File: src/rtl/exe_mem_reg.sv
// EXE->MEM pipeline register with a one-entry skid buffer, so in_ready is
// fully registered, plus a saturating counter of back-pressure cycles.
module exe_mem_reg #(
  parameter int DATA_W = 16,
  parameter int RD_W   = 4
) (
  input  logic              clk,
  input  logic              reset,
  input  logic              in_valid,
  output logic              in_ready,
  input  logic [DATA_W-1:0] alu_result_in,
  input  logic [DATA_W-1:0] store_data_in,
  input  logic [DATA_W-1:0] pc_plus2_in,
  input  logic [RD_W-1:0]   rd_in,
  input  logic              mem_read_in,
  input  logic              mem_write_in,
  input  logic              reg_write_in,
  input  logic              flush,
  output logic              out_valid,
  input  logic              out_ready,
  output logic [DATA_W-1:0] alu_result_out,
  output logic [DATA_W-1:0] store_data_out,
  output logic [DATA_W-1:0] pc_plus2_out,
  output logic [RD_W-1:0]   rd_out,
  output logic              mem_read_out,
  output logic              mem_write_out,
  output logic              reg_write_out,
  output logic [7:0]        stall_cnt
);

  typedef enum logic [1:0] {
    EMPTY     = 2'd0,
    FULL      = 2'd1,
    SKID_FULL = 2'd2
  } state_t;

  typedef struct packed {
    logic [DATA_W-1:0] alu_result;
    logic [DATA_W-1:0] store_data;
    logic [DATA_W-1:0] pc_plus2;
    logic [RD_W-1:0]   rd;
    logic              mem_read;
    logic              mem_write;
    logic              reg_write;
  } payload_t;

  state_t   state, state_nxt;
  payload_t main_q, skid_q, in_pl;
  logic     in_xfer, out_xfer;
  logic     main_from_in, main_from_skid, skid_from_in;

  assign in_pl = '{alu_result: alu_result_in, store_data: store_data_in,
                   pc_plus2: pc_plus2_in, rd: rd_in, mem_read: mem_read_in,
                   mem_write: mem_write_in, reg_write: reg_write_in};

  // Handshake outputs depend on registered state only.
  assign in_ready  = (state != SKID_FULL);
  assign out_valid = (state != EMPTY);
  assign in_xfer   = in_valid && in_ready;
  assign out_xfer  = out_valid && out_ready;

  always_comb begin
    // NOTE: every output of this block gets a default first, so no path
    // through the case can leave a value unassigned and infer a latch.
    state_nxt      = state;
    main_from_in   = 1'b0;
    main_from_skid = 1'b0;
    skid_from_in   = 1'b0;
    if (flush) begin
      state_nxt = EMPTY;
    end else begin
      unique case (state)
        EMPTY: begin
          if (in_xfer) begin
            main_from_in = 1'b1;
            state_nxt    = FULL;
          end
        end
        FULL: begin
          if (in_xfer && out_xfer) begin
            main_from_in = 1'b1;
          end else if (out_xfer) begin
            state_nxt = EMPTY;
          end else if (in_xfer) begin
            skid_from_in = 1'b1;
            state_nxt    = SKID_FULL;
          end
        end
        SKID_FULL: begin
          if (out_xfer) begin
            main_from_skid = 1'b1;
            state_nxt      = FULL;
          end
        end
        default: state_nxt = EMPTY;
      endcase
    end
  end

  // NOTE: state updates use non-blocking assignments so every flop samples
  // pre-edge values regardless of process evaluation order.
  always_ff @(posedge clk or negedge reset) begin
    if (!reset) state <= EMPTY;
    else        state <= state_nxt;
  end

  // NOTE: payload flops are reset because outputs must read zero during reset.
  always_ff @(posedge clk or negedge reset) begin
    if (!reset) begin
      main_q <= '0;
      skid_q <= '0;
    end else begin
      if (main_from_in)        main_q <= in_pl;
      else if (main_from_skid) main_q <= skid_q;
      if (skid_from_in)        skid_q <= in_pl;
    end
  end

  always_ff @(posedge clk or negedge reset) begin
    if (!reset)                                 stall_cnt <= 8'd0;
    else if (out_valid && !out_ready && stall_cnt != 8'hFF) stall_cnt <= stall_cnt + 8'd1;
  end

  assign alu_result_out = main_q.alu_result;
  assign store_data_out = main_q.store_data;
  assign pc_plus2_out   = main_q.pc_plus2;
  assign rd_out         = main_q.rd;
  assign mem_read_out   = out_valid && main_q.mem_read;
  assign mem_write_out  = out_valid && main_q.mem_write;
  assign reg_write_out  = out_valid && main_q.reg_write;

endmodule

File: config.mk
export PLATFORM = ihp-sg13g2
export DESIGN_NAME = exe_mem_reg
export DESIGN_NICKNAME = d
export VERILOG_FILES = /design/src/rtl/exe_mem_reg.sv
export SDC_FILE = /design/constraint.sdc
export NUM_CORES = 1
export LEC_CHECK = 0
export BUFFER_PORTS_ARGS = -buffer_cell sg13g2_buf_1
export CAP_MARGIN = 20
export CORE_ASPECT_RATIO = 0.5
export CORE_MARGIN = 20
export CORE_UTILIZATION = 30
export CTS_BUF_LIST = sg13g2_buf_4 sg13g2_buf_8 sg13g2_buf_16
export CTS_CLUSTER_SIZE = 7
export DETAILED_ROUTE_END_ITERATION = 10
export PLACE_DENSITY_LB_ADDON = 0.1
export SYNTH_ARGS = -nofsm -noshare
export SYNTH_HDL_FRONTEND = slang
export SYNTH_SLANG_ARGS = --single-unit
File: constraint.sdc
create_clock -name clk -period 0.9 [get_ports clk]
set_input_delay 0.18 -clock clk [delete_from_list [all_inputs] [get_ports clk]]
set_output_delay 0.18 -clock clk [all_outputs]
set_load 0.01 [all_outputs]
==> results of run 1 <==
==> cells by family (layout without fill, tap and decap cells) <==
| family | Yosys count | count (layout) | synth area share (%) |
|---|---|---|---|
| compound gates | 121 | 121 | 12.3 |
| mux | 59 | 59 | 11.1 |
| buf+inv | 137 | 374 | 12.6 |
| simple gates | 32 | 32 | 3.30 |
| flops | 120 | 120 | 60.7 |
==> cell usage after synthesis, types with 5 or more instances <==
library cell  number
a22oi_1           55
nor2_1             6
buf_2             12
o21ai_1           59
dfrbpq_1         120
buf_16             5
inv_1             60
buf_8              7
mux2_1            59
nand2_1            6
a21oi_1            7
buf_1             52
==> where the power goes <==
part | switching [uW] | internal (uW)
sequential | 398 | 8840
clock | 2100 | 5290
combinational | 901 | 1300
==> per-layer routing <==
layer   up-vias  track usage [%]  wire, um  share of wire (%)
Metal3       33             8.45      8090                 40
Metal4        0                0       112               0.55
Metal1     2135                -         -                  -
Metal2     1778             14.6     12200                 60
Metal5        -                0         0                  0
==> area by class of cell <==
cell class / count / area share, %
flip-flops and latches: 120 / 43.9
repair buffers: 256 / 22.5
multi-input cells: 212 / 19.5
clock buffers: 49 / 11.2
inverters: 60 / 2.43
clock inverters: 9 / 0.365
==> flip-flops by register name (all words and copies together) (netlist names) <==
register,cells
stall_cnt,8
pc_plus2_out,16
rd_out,4
alu_result_out,16
skid_q,55
state,2
main_q,3
store_data_out,16
==> metrics by stage <==
stage               power (uW)  setup TNS [ps]  instances  cell area (um2)  worst slack (ps)
finish                   18800          -12140        706            13400              -186
global route             19600          -20590        706            13400              -258
CTS                      18900          -11300        689            13200              -212
detailed placement       11100          -21070        606            11000              -227
global placement         11100          -20080        606            11000              -226
floorplan                10300           -4190        469             9860             -48.9
==> what timing repair did <==
item | in CTS | in global routing
endpoints found under the hold margin | 8 | 5
setup buffers | 20 | 12
hold buffers | 8 | 5
setup endpoints to repair | 125 | 135
pin swaps | 17 | 8
gates resized for setup | 59 | 17
==> how the worst min path moves through the flow <==
stage                             startpoint                 end  slack [ps]
after floorplan                        flush            state[0]         230
after global placement     store_data_out[2]   store_data_out[2]         290
after detailed placement  alu_result_out[11]  alu_result_out[11]         290
after CTS                   store_data_in[1]          skid_q[24]         0.3
after global routing       alu_result_in[15]          skid_q[54]         0.5
final                      alu_result_in[10]          skid_q[49]          20
==> impl_metrics.csv, run 1 <==
group,metric,value,unit
outcome,status,"complete, but fails checks",
outcome,violations,"max-fanout violations, negative setup slack",
critical_path,startpoint,"state[1]",
cts,cts_buffers,49,
cts,cts_sinks,120,
critical_path,crit_end,"mem_read_out",
critical_path,worstSetupEndpointType,"output pin",
floorplanning,nWellTaps,0,
detailed_routing,avgViaCountPerCell,5.59,
cells_and_area,layout.nets,759,
critical_path,crit_buf_inv,3,
placed_design,finalWeightedCongestion,0.474,
detailed_routing,detail_route.wl_per_cell,28.8,um
critical_path,r2r-start,"state[1]",
hold_path,hp-class,"input port to flip-flop",
critical_path,rrSetupSlack,-140,ps
timing,rsz0062_at_grt,"yes",
placed_design,port_buffers,124,
critical_path,rr_worst_depth,8,
grt,grt.total_usage,5.59,%
floorplanning,fp.dieH,167,um
timing,holdWs,23.2,ps
synth,synth-seq-cells,120,
synth,synth_cell_types,23,
floorplanning,dieArea,0.0491,mm2
critical_path,cp_slowest_stage_delay,200,ps
cells_and_area,n_antenna_cell,0,
detailed_routing,post-route-drc-count,0,
timing,clock.fmax,921,MHz
detailed_routing,ant_nets,0,
synth,synth_top_area_share,60.7,%
floorplanning,fp.dieW,294,um
hold_path,min_path_cells,2,
timing,finalCritPeriodShare,121,%
grt,grt_pass1_vias,4385,
cells_and_area,post-route-util,43.7,%
critical_path,critical_path_class,"flip-flop to output pin",
critical_path,cp.arrival,910,ps
cells_and_area,drive_gt1_share,22.9,%
cells_and_area,multi_input_area,0.00262,mm2
cells_and_area,fillers,1837,
cts,clock-root-buffer,"buf_8",
cts,cts_tree,"built",
synth,synth_area_leaders,"dfrbpq_1 61%, mux2_1 11%, a22oi_1 6.2%",
cts,htreeDepth,5,
grt,grt_overflow,0,
synth,synth_fp_nets,529,
timing,setup_viol,119,
timing,hold_viol_final,0,
synth,synth_area,0.00969,mm2
grt,antenna_found_initial,0,
detailed_routing,dr.pass1.iters,4,
synth,avgSynthCellArea,20.7,um2
critical_path,cp_cell_sequence,"buf_8, nor2_2, buf_8, nor2_2, buf_2",
grt,grt_max_degree,17,
cts,clk_pin_slew,20,ps
cells_and_area,area_growth,38.5,%
synth,postSynthCellCount,469,
timing,tightest_slew,172,ps
critical_path,crit_path_top_delay_cell,"dfrbpq_2",
timing,setup_ws,-186,ps
synth,synth_ff_type,"dfrbpq_1",
synth,yosysWarnings,1,
floorplanning,initial_utilization,31.5,%
pwr,max-vdd-ir-drop,16.9,mV
timing,maxSlewHeadroom,93.1,%
floorplanning,rows,32,
run,drv_cap,0,
floorplanning,ios,125,
detailed_routing,vias,3946,
timing,fin_worst_skew,3.84,ps
critical_path,startpoint_type,"flip-flop",
grt,grt_pass1_wl,31500,um
timing,post-route-min-period,1090,ps
timing,slew_violations,0,
critical_path,crit_cells,5,
cells_and_area,register_area,0.00589,mm2
cells_and_area,layout_common_cells,"153 x buf_1, 113 x dfrbpq_1, 82 x buf_8",
timing,drv_fanout,1,
critical_path,crit_family,"buffers and inverters",
synth,ys_seq_area_share,60.7,%
critical_path,timing.rr.end,"alu_result_out[3]",
synth,synth_top_area_cell,"dfrbpq_1",
pwr,leakage,1.20,uW
placed_design,post-dp-hpwl,14700,um
cts,clkLatencyLatePin,360,ps
detailed_routing,drtIter0Drc,157,
critical_path,cp_max_fo,5,
cts,cts.path.max_buffers,3,
floorplanning,core-area,0.0307,mm2
cells_and_area,final_common_cell,"buf_1",
pwr,powerDensity,1400,mW/mm2
critical_path,required,720,ps
detailed_routing,drt-total-wl,20400,um
No activity file was read; power rests on OpenSTA's default activity.
==> run 2, diff against run 1 <==
--- a/config.mk
+++ b/config.mk
@@ -8,11 +8,12 @@
 export BUFFER_PORTS_ARGS = -buffer_cell sg13g2_buf_1
 export CAP_MARGIN = 20
 export CORE_ASPECT_RATIO = 0.5
-export CORE_MARGIN = 20
+export CORE_MARGIN = 22
 export CORE_UTILIZATION = 30
 export CTS_BUF_LIST = sg13g2_buf_4 sg13g2_buf_8 sg13g2_buf_16
 export CTS_CLUSTER_SIZE = 7
 export DETAILED_ROUTE_END_ITERATION = 10
+export HOLD_SLACK_MARGIN = 0.03
 export PLACE_DENSITY_LB_ADDON = 0.1
 export SYNTH_ARGS = -nofsm -noshare
 export SYNTH_HDL_FRONTEND = slang
==> run 2 against run 1 <==
Flip-flop and latch count stayed put. The run still ends with max-fanout violations, negative setup slack unresolved. Final cell count up 4.5%. Clock power about the same. Maximum frequency is essentially flat. Worst hold slack better by 21 ps. Largest power group unchanged. Critical path type is now flip-flop to flip-flop. Clock-buffer cell count unchanged.
==> impl_metrics.csv, run 2 (synthesis results as in run 1) <==
group,metric,value,unit
cells_and_area,drive_gt1_share,22.8,%
timing,finalCritPeriodShare,121,%
critical_path,worstSetupEndpointType,"flip-flop",
placed_design,dp.cells,609,
cts,cts_sinks,120,
critical_path,startpoint_type,"flip-flop",
cts,htreeDepth,5,
pwr,comb_power_share,13.1,%
critical_path,rr_worst_depth,7,
floorplanning,core-area,0.0317,mm2
cts,clkLatencyLatePin,360,ps
timing,clock.fmax,920,MHz
placed_design,port_buffers,124,
hold_path,holdPathEnd,"skid_q[36]",
placed_design,post-dp-hpwl,15400,um
cells_and_area,instances_no_fill,738,
grt,antenna_found_initial,0,
cts,cts_buffers,49,
outcome,status,"complete, but fails checks",
cells_and_area,layout.nets,791,
critical_path,cp.arrival,1320,ps
floorplanning,fp.dieH,171,um
timing,maxSlewHeadroom,92.7,%
detailed_routing,detail_route.wl_per_cell,28.1,um
cells_and_area,final_common_cell,"buf_1",
critical_path,critical_path_class,"flip-flop to flip-flop",
placed_design,finalWeightedCongestion,0.501,
hold_path,min_path_cells,2,
grt,grt_overflow,0,
pwr,switchingPower,3490,uW
timing,setup_ws,-187,ps
floorplanning,dieArea,0.0510,mm2
critical_path,r2r-start,"state[1]",
timing,rsz0062_at_grt,"yes",
detailed_routing,vias,3997,
cells_and_area,post-route-util,44.8,%
cts,clk_pin_slew,20,ps
floorplanning,rows,33,
grt,grt_pass1_wl,32300,um
detailed_routing,drtIter0Drc,106,
critical_path,timing.rr.end,"alu_result_out[10]",
pwr,powerDensity,1350,mW/mm2
timing,tightest_slew,183,ps
grt,grt_max_degree,17,
cts,cts.path.max_buffers,3,
floorplanning,fp.dieW,298,um
grt,grt.total_usage,5.53,%
critical_path,cp_max_fo,8,
floorplanning,initial_utilization,30.6,%
cells_and_area,area_growth,46.5,%
cells_and_area,n_antenna_cell,0,
outcome,violations,"max-fanout violations, negative setup slack",
hold_path,hp-class,"input port to flip-flop",
timing,setup_viol,122,
cells_and_area,largest-register,"skid_q",
cells_and_area,fillers,1849,
detailed_routing,post-route-drc-count,0,
detailed_routing,drt-total-wl,20700,um
pwr,leakage,1.24,uW
detailed_routing,avgViaCountPerCell,5.42,
timing,post-route-min-period,1090,ps
timing,hold_viol_final,0,
detailed_routing,ant_nets,0,
run,drv_cap,0,
pwr,internal_power,15700,uW
timing,holdWs,43.8,ps
cts,cts_tree,"built",
timing,fin_worst_skew,3.97,ps
pwr,clkPwrFrac,38.6,%
timing,slew_violations,0,
critical_path,required,1130,ps
hold_path,min_from,"store_data_in[13]",
pwr,max-vdd-ir-drop,16.0,mV
pwr,switching_share,18.2,%
critical_path,rrSetupSlack,-190,ps
detailed_routing,dr.pass1.iters,4,
floorplanning,nWellTaps,0,
grt,grt_pass1_vias,4560,
timing,drv_fanout,1,
pwr,seq_power_share,48.4,%
floorplanning,ios,125,
cells_and_area,largest_reg_flops,55,
cells_and_area,layout_common_cells,"152 x buf_1, 111 x dfrbpq_1, 79 x buf_8",
cts,clock-root-buffer,"buf_8",
[run 2: layout make-up]
type	count	area (um2)	area share, %
Timing Repair Buffer	288	3780	26.6
Sequential cell	120	5890	41.5
Multi-Input combinational cell	212	2640	18.6
Clock inverter	9	49.0	0.345
Inverter	60	328	2.31
Clock buffer	49	1500	10.6
[run 2: per-layer routing]
metal   vias to the layer above  routed length [um]  track usage [%]
Metal5                        -                   0                0
Metal3                       25                8320             8.09
Metal1                     2203                   -                -
Metal2                     1769               12300             14.9
Metal4                        0                 106                0
[run 2: worst max path at each step]
stage	start	to	slack [ps]	cells past startpoint
3_3_place_gp	out_ready	skid_q[39]	-190	6
3_5_place_dp	out_ready	skid_q[39]	-200	6
6_report	state[1]	alu_result_out[10]	-190	7
4_1_cts	state[0]	out_valid	-210	5
5_1_grt	state[0]	mem_write_out	-270	5
2_1_floorplan	out_ready	skid_q[10]	-50	6
[run 2: critical path, stage by stage (launching register included)]
cell      delay, ps
dfrbpq_2        180
buf_1            80
nand2b_2        130
nor3_2          140
or2_1           160
buf_8           130
buf_16           90
o21ai_1          60
[run 2: repair_timing]
action                                  4_1_cts  5_1_grt
endpoints found under the setup margin      123      132
endpoints found under the hold margin        54        2
pin swaps                                    10        7
setup buffers                                21        6
hold buffers                                 45        2
gates resized for setup                      69       22
[run 2: power by group through the flow]
| stage | combinational [uW] | clock, uW | sequential [uW] |
|---|---|---|---|
| detailed placement | 1810 | 0 | 9280 |
| floorplan | 1130 | 0 | 9210 |
| global route | 2760 | 7790 | 9370 |
| finish | 2510 | 7390 | 9270 |
| CTS | 2340 | 7510 | 9260 |
| global placement | 1790 | 0 | 9300 |
[run 2: stage by stage]
step	total power (uW)	setup slack (ps)	area, um2	TNS, ps
finish	19200	-187	14200	-16450
global route	19900	-270	14200	-23810
CTS	19100	-208	14000	-17090
detailed placement	11100	-203	11000	-15640
global placement	11100	-193	11000	-16080
floorplan	10300	-48.9	9860	-4190
==> run 3, diff against run 2 <==
--- a/config.mk
+++ b/config.mk
@@ -11,10 +11,9 @@
 export CORE_MARGIN = 22
 export CORE_UTILIZATION = 30
 export CTS_BUF_LIST = sg13g2_buf_4 sg13g2_buf_8 sg13g2_buf_16
-export CTS_CLUSTER_SIZE = 7
+export CTS_CLUSTER_SIZE = 5
 export DETAILED_ROUTE_END_ITERATION = 10
 export HOLD_SLACK_MARGIN = 0.03
-export PLACE_DENSITY_LB_ADDON = 0.1
 export SYNTH_ARGS = -nofsm -noshare
 export SYNTH_HDL_FRONTEND = slang
 export SYNTH_SLANG_ARGS = --single-unit
==> run 3 against run 2 <==
The run still ends with max-fanout violations, negative setup slack unresolved. Highest routed layer is now Metal5. Sequential share of layout area is 0.79 points lower. Critical endpoint is now reg_write_out. Clock skew is 2.8 ps higher. Critical path type is now flip-flop to output pin. Via count is 7.8% higher. First-iteration DRC count is 140% higher. Worst hold slack hardly changed. Combinational power hardly changed.
==> impl_metrics.csv, run 3 (synthesis results as in run 1) <==
group,metric,value,unit
outcome,status,"complete, but fails checks",
outcome,violations,"max-fanout violations, negative setup slack",
placed_design,placed_cell_area,0.0108,mm2
cells_and_area,drive_gt1_share,23.6,%
detailed_routing,dr.pass1.iters,4,
timing,drv_fanout,1,
timing,setup_tns,-17480,ps
hold_path,hp-class,"input port to flip-flop",
cts,cts_tree,"built",
critical_path,cp_max_fo,4,
floorplanning,ios,125,
detailed_routing,wl_metal3,6920,um
timing,clock.fmax,913,MHz
grt,grt.total_usage,5.69,%
floorplanning,initial_utilization,30.6,%
critical_path,rrSetupSlack,-170,ps
placed_design,finalWeightedCongestion,0.478,
pwr,max-vdd-ir-drop,18.2,mV
grt,grt_pass1_vias,4479,
timing,tightest_slew,322,ps
cts,cts_buffers,49,
detailed_routing,drt-total-wl,22400,um
detailed_routing,detail_route.wl_per_cell,30.5,um
floorplanning,core-area,0.0317,mm2
run,drv_cap,0,
detailed_routing,metal4_length,649,um
cts,clk_pin_slew,20,ps
floorplanning,rows,33,
timing,fin_worst_skew,6.79,ps
critical_path,rr_worst_depth,7,
detailed_routing,drtIter0Drc,253,
timing,hold_viol_final,0,
pwr,power,19200,uW
pwr,leakage,1.25,uW
critical_path,critical_path_class,"flip-flop to output pin",
floorplanning,nWellTaps,0,
timing,slew_violations,0,
grt,metal3_usage,6.49,%
critical_path,timing.rr.end,"skid_q[52]",
cells_and_area,register_area,0.00589,mm2
cells_and_area,layout_common_cells,"146 x buf_1, 111 x dfrbpq_1, 84 x buf_8",
cts,htreeDepth,5,
cells_and_area,design_area,0.0145,mm2
floorplanning,fp.dieW,298,um
placed_design,dp_slack,-272,ps
cts,cts_sinks,120,
cts,clkLatencyLatePin,360,ps
floorplanning,fp.dieH,171,um
critical_path,startpoint_type,"flip-flop",
timing,finalCritPeriodShare,122,%
cells_and_area,layout.nets,787,
floorplanning,dieArea,0.0510,mm2
cts,cts.path.max_buffers,3,
timing,post-route-min-period,1100,ps
placed_design,post-dp-hpwl,15100,um
cells_and_area,fillers,1724,
cells_and_area,multi_input_area,0.00262,mm2
critical_path,crit_end,"reg_write_out",
cells_and_area,n_antenna_cell,0,
grt,use_metal2,17.6,%
detailed_routing,ant_nets,0,
critical_path,r2r-start,"state[1]",
grt,antenna_found_initial,0,
cts,clock-root-buffer,"buf_8",
grt,grt_max_degree,17,
cells_and_area,largest-register,"skid_q",
critical_path,startpoint,"state[0]",
grt,grt_overflow,0,
cells_and_area,final_common_cell,"buf_1",
grt,metal4_usage,0.148,%
critical_path,required,720,ps
detailed_routing,vias,4310,
cells_and_area,largest_reg_flops,55,
grt,busiest_layer,"Metal2",
placed_design,port_buffers,124,
pwr,powerDensity,1330,mW/mm2
grt,grt_pass1_wl,33300,um
timing,setup_ws,-196,ps
cells_and_area,area_growth,49.4,%
timing,holdWs,44.1,ps
detailed_routing,drt-metal2-wl,14800,um
detailed_routing,post-route-drc-count,0,
timing,maxSlewHeadroom,87.2,%
timing,setup_viol,123,
critical_path,cp.arrival,920,ps
timing,rsz0062_at_grt,"yes",
detailed_routing,avgViaCountPerCell,5.87,
critical_path,worstSetupEndpointType,"output pin",
==> run 3: cell count changes in the layout (fill, tap and decap cells not counted), sizes merged <==
cell | previous run | this run
dlygate4sd3 | 47 | 40
buf | 290 | 293
==> run 3: through the flow <==
step,cells,util [%]
global route,734,45.7
global placement,604,34.0
floorplan,469,-
detailed placement,605,34.0
CTS,724,44.8
finish,734,45.7
==> run 3: power breakdown <==
part | switching, uW | internal, uW
Combinational | 985 | 1490
Sequential | 473 | 8850
Clock | 2110 | 5290
Total | 3560 | 15600
==> run 3: routing by layer <==
metal | up-vias | part of all wire, %
Metal5 | - | 0.058
Metal4 | 3 | 2.9
Metal3 | 110 | 31
Metal2 | 2014 | 66
Metal1 | 2183 | -
==> run 3: critical path, stage by stage (launching register included) <==
cell and delay (ps):
dfrbpq_2 200, buf_8 80, nor2_2 70, buf_8 90
nor2_2 30, buf_2 80
==> run 3: area by class of cell <==
class                           instances  share of cell area (%)
Sequential cell                       120                    40.8
Timing Repair Buffer                  284                    28.1
Multi-Input combinational cell        212                    18.1
Clock buffer                           49                    10.4
Inverter                               60                    2.26
Clock inverter                          9                   0.339
==> run 3: repair_timing <==
item                       CTS  global route
gates resized for setup    119            19
hold buffers                37             3
hold endpoints to repair    39             3
setup buffers               25             9
setup endpoints to repair  124           131
pin swaps                   31            41
==> run 3: worst min-delay path by stage <==
stage / startpoint / end / slack [ps] / cells after the start
3_3_place_gp: rd_out[2] / rd_out[2] / 290 / 2
5_1_grt: alu_result_in[15] / skid_q[54] / 30 / 2
6_report: alu_result_in[15] / skid_q[54] / 40 / 2
4_1_cts: pc_plus2_in[5] / skid_q[12] / 30 / 2
2_1_floorplan: flush / state[0] / 230 / 1
3_5_place_dp: alu_result_out[12] / alu_result_out[12] / 290 / 2
